File: config.mk
export PLATFORM = asap7
export DESIGN_NAME = ingredient_timer
export DESIGN_NICKNAME = d
export VERILOG_FILES = /design/src/rtl/ingredient_timer.sv
export SDC_FILE = /design/constraint.sdc
export NUM_CORES = 1
export LEC_CHECK = 0
export ABC_AREA = 1
export BUFFER_PORTS_ARGS = -buffer_cell BUFx4_ASAP7_75t_R
export CAP_MARGIN = 20
export CORE_MARGIN = 1
export CORE_UTILIZATION = 65
export CORNER = BC
export DETAILED_ROUTE_END_ITERATION = 8
export GPL_TIMING_DRIVEN = 0
export PLACE_DENSITY = 0.86
export SLEW_MARGIN = 20
export SYNTH_ARGS = -nofsm -noshare
export SYNTH_HDL_FRONTEND = slang
export SYNTH_SLANG_ARGS = --single-unit
File: constraint.sdc
# times in ps, capacitances in fF
create_clock -name clk -period 336 [get_ports clk]
set_clock_uncertainty 10 [all_clocks]
set_input_delay 16.8 -clock clk [delete_from_list [all_inputs] [get_ports clk]]
set_output_delay 16.8 -clock clk [all_outputs]
set_load 1 [all_outputs]
File: src/rtl/ingredient_timer.sv
// ----------------------------------------------------------------------------
// ingredient_timer
//   Dispensing timer for the coffee-maker controller. A one-cycle start_timer
//   pulse loads the interval that ing_type selects. The interval then counts
//   down in whole seconds of CLK_DIV clocks each. When it reaches zero,
//   t_expired pulses for one cycle.
//
//   Optional feature macro: INGREDIENT_TIMER_PAUSE_EN
//     When this macro is defined, the block has a pause input. While pause is
//     high in RUN, the countdown is frozen.
//
// Ports
//   clk          in   1      system clock, rising edge
//   rst_n        in   1      asynchronous active-low reset
//   start_timer  in   1      load/start request, sampled every edge
//   ing_type     in   3      ingredient code, sampled with start_timer
//   pause        in   1      freeze countdown (INGREDIENT_TIMER_PAUSE_EN only)
//   t_expired    out  1      one-cycle pulse when the interval finishes
//   busy         out  1      high while counting (state RUN)
//   sec_left     out  SEC_W  seconds remaining, 0 when idle
//   ing_active   out  3      ing_type latched at the last accepted start
//
// Handshake: start_timer is a level. It is accepted on every edge where it is
//   high, and it always wins over any other transition, so a start during RUN
//   retriggers. t_expired is a state decode (DONE), so it is high for exactly
//   one cycle. The block has no ready or back-pressure signal.
// ----------------------------------------------------------------------------
module ingredient_timer #(
  parameter int CLK_DIV  = 50_000_000,
  parameter int PRESC_W  = 26,
  parameter int SEC_W    = 8,
  parameter int T_WATER  = 8,
  parameter int T_COFFEE = 4,
  parameter int T_MILK   = 5,
  parameter int T_CHOCO  = 4,
  parameter int T_SUGAR  = 2
) (
  input  logic             clk,
  input  logic             rst_n,
  input  logic             start_timer,
  input  logic [2:0]       ing_type,
`ifdef INGREDIENT_TIMER_PAUSE_EN
  input  logic             pause,
`endif
  output logic             t_expired,
  output logic             busy,
  output logic [SEC_W-1:0] sec_left,
  output logic [2:0]       ing_active
);

  typedef enum logic [1:0] {
    S_IDLE = 2'd0,
    S_RUN  = 2'd1,
    S_DONE = 2'd2
  } state_t;

  state_t             state_q, state_d;
  logic [PRESC_W-1:0] presc_q, presc_d;
  logic [SEC_W-1:0]   sec_q, sec_d;
  logic [2:0]         ing_q, ing_d;
  logic [SEC_W-1:0]   start_dur;
  logic               tick;
  logic               freeze;

  // Duration lookup. Unknown codes map to 0 s, and values are truncated to SEC_W.
  function automatic logic [SEC_W-1:0] dur(input logic [2:0] code);
    case (code)
      3'd1:    dur = SEC_W'(T_WATER);
      3'd2:    dur = SEC_W'(T_COFFEE);
      3'd3:    dur = SEC_W'(T_MILK);
      3'd4:    dur = SEC_W'(T_CHOCO);
      3'd5:    dur = SEC_W'(T_SUGAR);
      default: dur = '0;
    endcase
  endfunction

`ifdef INGREDIENT_TIMER_PAUSE_EN
  assign freeze = pause;
`else
  assign freeze = 1'b0;
`endif

  assign start_dur = dur(ing_type);
  assign tick      = (presc_q == PRESC_W'(CLK_DIV - 1));

  always_ff @(posedge clk or negedge rst_n) begin
    if (!rst_n) begin
      state_q <= S_IDLE;
      presc_q <= '0;
      sec_q   <= '0;
      ing_q   <= '0;
    end else begin
      state_q <= state_d;
      presc_q <= presc_d;
      sec_q   <= sec_d;
      ing_q   <= ing_d;
    end
  end

  always_comb begin
    state_d = state_q;
    presc_d = presc_q;
    sec_d   = sec_q;
    ing_d   = ing_q;
    if (start_timer) begin
      ing_d   = ing_type;
      presc_d = '0;
      sec_d   = start_dur;
      state_d = (start_dur == '0) ? S_DONE : S_RUN;
    end else begin
      case (state_q)
        S_IDLE: ;
        S_RUN: begin
          if (!freeze) begin
            if (tick) begin
              presc_d = '0;
              // Treat 0 like 1 so sec_left can never wrap below zero.
              if (sec_q <= SEC_W'(1)) begin
                sec_d   = '0;
                state_d = S_DONE;
              end else begin
                sec_d = sec_q - SEC_W'(1);
              end
            end else begin
              presc_d = presc_q + PRESC_W'(1);
            end
          end
        end
        S_DONE: begin
          presc_d = '0;
          state_d = S_IDLE;
        end
        default: state_d = S_IDLE;
      endcase
    end
  end

  assign t_expired  = (state_q == S_DONE);
  assign busy       = (state_q == S_RUN);
  assign sec_left   = sec_q;
  assign ing_active = ing_q;

endmodule

==> run metrics <==
Boundary Pins=19; global placement routability congestion=around 0.56; post-DR wirelength/cell=between 1 and 1.5 um; 1st-pass router iterations=4; first-pass GRT wire length=1099 um; normalized max-slew margin=between 60 and 70%; maximum clock path buffer count=2; max incr delay on CP=58 ps; Worst path most repeated cell=NAND2x1; final slew viol count=0; reg-to-reg setup timing slack=90 ps; clock root buffer master=BUFx2; WS Path Type=flip-flop to flip-flop; Synth Flop Type=DFFASRHQNx1; CTS clk-pin slew, worst paths=roughly 27 ps; Critical Path End=sec_left[2]; outcome=complete, no violations; Port Buffers=17; CTS buffer count=5; CP Launch Type=flip-flop; die span in x=~10 um; Max-Cap Viols=0; setup_tns=0 ps; Mapped Avg Cell Area=around 0.13 sq um; post-placement cell area=45.11 sq um; DRT iter0 DRCs=39; Worst Setup End Kind=flip-flop; most frequent cell after synthesis=NOR2x1; R2R Path End=sec_left[2]; total power=0.0004629 W; mapped cell area=about 40 sq um; Buf/Inv on CP=1; largest net degree at the start of global routing=40; Yosys warnings=1; pre-CTS WS=between 90 and 100 ps; layout cell share with drive strength beyond 1=23.56%; sequential fraction of the synthesis area=roughly 37%; top cell type by total area after synthesis=DFFASRHQNx1; Synth top area share=36.89%; Final setup viols=0; Remaining Overflow, GRT=0; Clock Latency Late Sink=40 ps; Worst VDD drop=roughly 2800 uV; Post-synth top cells=NOR2x1, INVx1, NAND2x1; CP Data Arrival Time=263 ps; post-synthesis cell type count=31; DRC Markers=0; CTS tree=done; slowest CP cell=DFFASRHQNx1; Pleak=around 22 nW; Synth Instances=308; min-delay worst type=primary input to flip-flop; Tmin final=245.9 ps; Die Y=9.852 um; GRT Util Overall=8.633%; Yosys reg bits=39; Crit. path cell count=8; Finished Core Util=79.09%; CP cell instances=NOR2x2 > NAND2x2 > NOR2x1 > NAND2x1 > OAI21x1 > NAND2x1 > BUFx3 > OA21x2; clk sink count=39; via count=2,709; post-route cell area=46.50 sq um; # resized after CTS=0; CP max FO=10; area grow syn2layout=16.01%; Final Hold Vio Count=0; Area contributors post-synth=DFFASRHQNx1, NOR2x1, NAND2x1, OAI21x1, INVx1; Setup crit start=presc_q[12]; final net count=387; min setup slack post-route=90.12 ps; Pwr Density=9956 nW/um^2; Die Footprint=97.06 sq um; r2r worst-path depth=8; fmax=4.067 GHz; reg2reg start=presc_q[12]; final WL=651 um; Initial Util=68.18%; post-CTS setup buffers=0; RSZ-0062 raised after global routing=no; Fill cells=323; detailed placement HPWL=496.4 um; share of flip-flops with an asynchronous set or reset=100.0%; Worst Max-Slew Pin Slew=124.1 ps; Top Family by Delay on Critical Path=simple AND/OR/NAND/NOR gates; share of the clock period used by the worst path=73.18%; DR vias/cell=about 6.2; row count=28; ANT nets after route=0; Core Box Area=58.79 sq um; n_diodes=0; Worst EP required=353 ps; H-tree levels=2; vias in the first global route=~2,600
==> worst register-to-register path, stage by stage, from the launching register on <==
cell         delay (ps)
DFFASRHQNx1          58
NOR2x2               24
NAND2x2              17
NOR2x1               13
NAND2x1              16
OAI21x1              12
NAND2x1              28
BUFx3                32
OA21x2               22
==> worst min-delay path by stage <==
| stage | startpoint | end | slack [ps] | cells past startpoint |
|---|---|---|---|---|
| finish | ing_type[1] | ing_active[1] | 9 | 4 |
| global route | ing_type[1] | ing_active[1] | 7 | 4 |
| CTS | ing_type[1] | ing_active[1] | 8 | 4 |
| detailed placement | rst_n | ing_active[2] | 21 | 1 |
| global placement | rst_n | ing_active[2] | 21 | 1 |
| floorplan | rst_n | ing_active[0] | -10 | 0 |
==> per-stage QoR <==
step | instances | hold slack [ps]
finish | 438 | 8.973
global route | 438 | 7.422
CTS | 438 | 7.844
detailed placement | 419 | 21.44
global placement | 419 | 21.14
floorplan | 346 | -10.10
==> report_power, final <==
part,switching (W),internal (W),leakage [nW]
combinational,0.000113,0.000104,17.9
sequential,0.0000201,0.000139,4.04
clock,0.0000593,0.0000273,0.359
==> state kept, by name (all words and copies together) (netlist names) <==
signal and count:
presc_q 26, sec_left 8, ing_active 3, state_q 2
==> cells by family after synthesis <==
group	Yosys count	share of synthesized area [%]
AND/OR/NAND/NOR	160	40.27
buffers and inverters	51	6.621
XOR/XNOR	7	2.801
flip-flops	39	36.89
AO/OA/AOI/OAI	50	13.31
other	1	0.1091
==> what timing repair did <==
| action | in CTS | in global routing |
|---|---|---|
| setup endpoints to repair | 0 | 0 |
| hold buffers | 11 | 0 |
| hold endpoints to repair | 45 | 0 |
==> layout by cell type, fill, tap and decap left out, types with 4 or more instances in the layout <==
master / count
AND2x2: 16
AND3x1: 17
AO21x1: 13
AOI21x1: 4
BUFx2: 17
BUFx4: 17
DFFASRHQNx1: 39
INVx1: 44
NAND2x1: 41
NAND3x1: 8
NOR2x1: 47
NOR3x1: 10
OA21x2: 12
OAI21x1: 19
OR4x1: 4
TIEHIx1: 39
XOR2x2: 5
==> metal layers <==
metal / routed length [um] / share of wire, % / GRT usage, % / vias to the layer above
M7: 0 / 0 / 0 / -
M6: 0 / 0 / 0 / 0
M5: 17 / 2.6 / 2.342 / 0
M4: 58 / 8.9 / 1.956 / 23
M3: 328 / 50 / 17.69 / 144
M2: 247 / 38 / 19.98 / 1459
M1: - / - / - / 1083
==> cell type report <==
class / count / area (sq um) / area share [%]
tie: 39 / 1.706 / 3.669
inverter: 46 / 2.100 / 4.516
clock inverter: 2 / 0.1458 / 0.3136
timing repair buffer: 28 / 2.537 / 5.456
clock buffer: 6 / 0.4374 / 0.9407
buffer: 5 / 0.5540 / 1.192
multi-input combinational: 217 / 22.60 / 48.60
tap: 56 / 1.633 / 3.512
sequential: 39 / 14.78 / 31.80
Power figures use the tool's default switching activity.
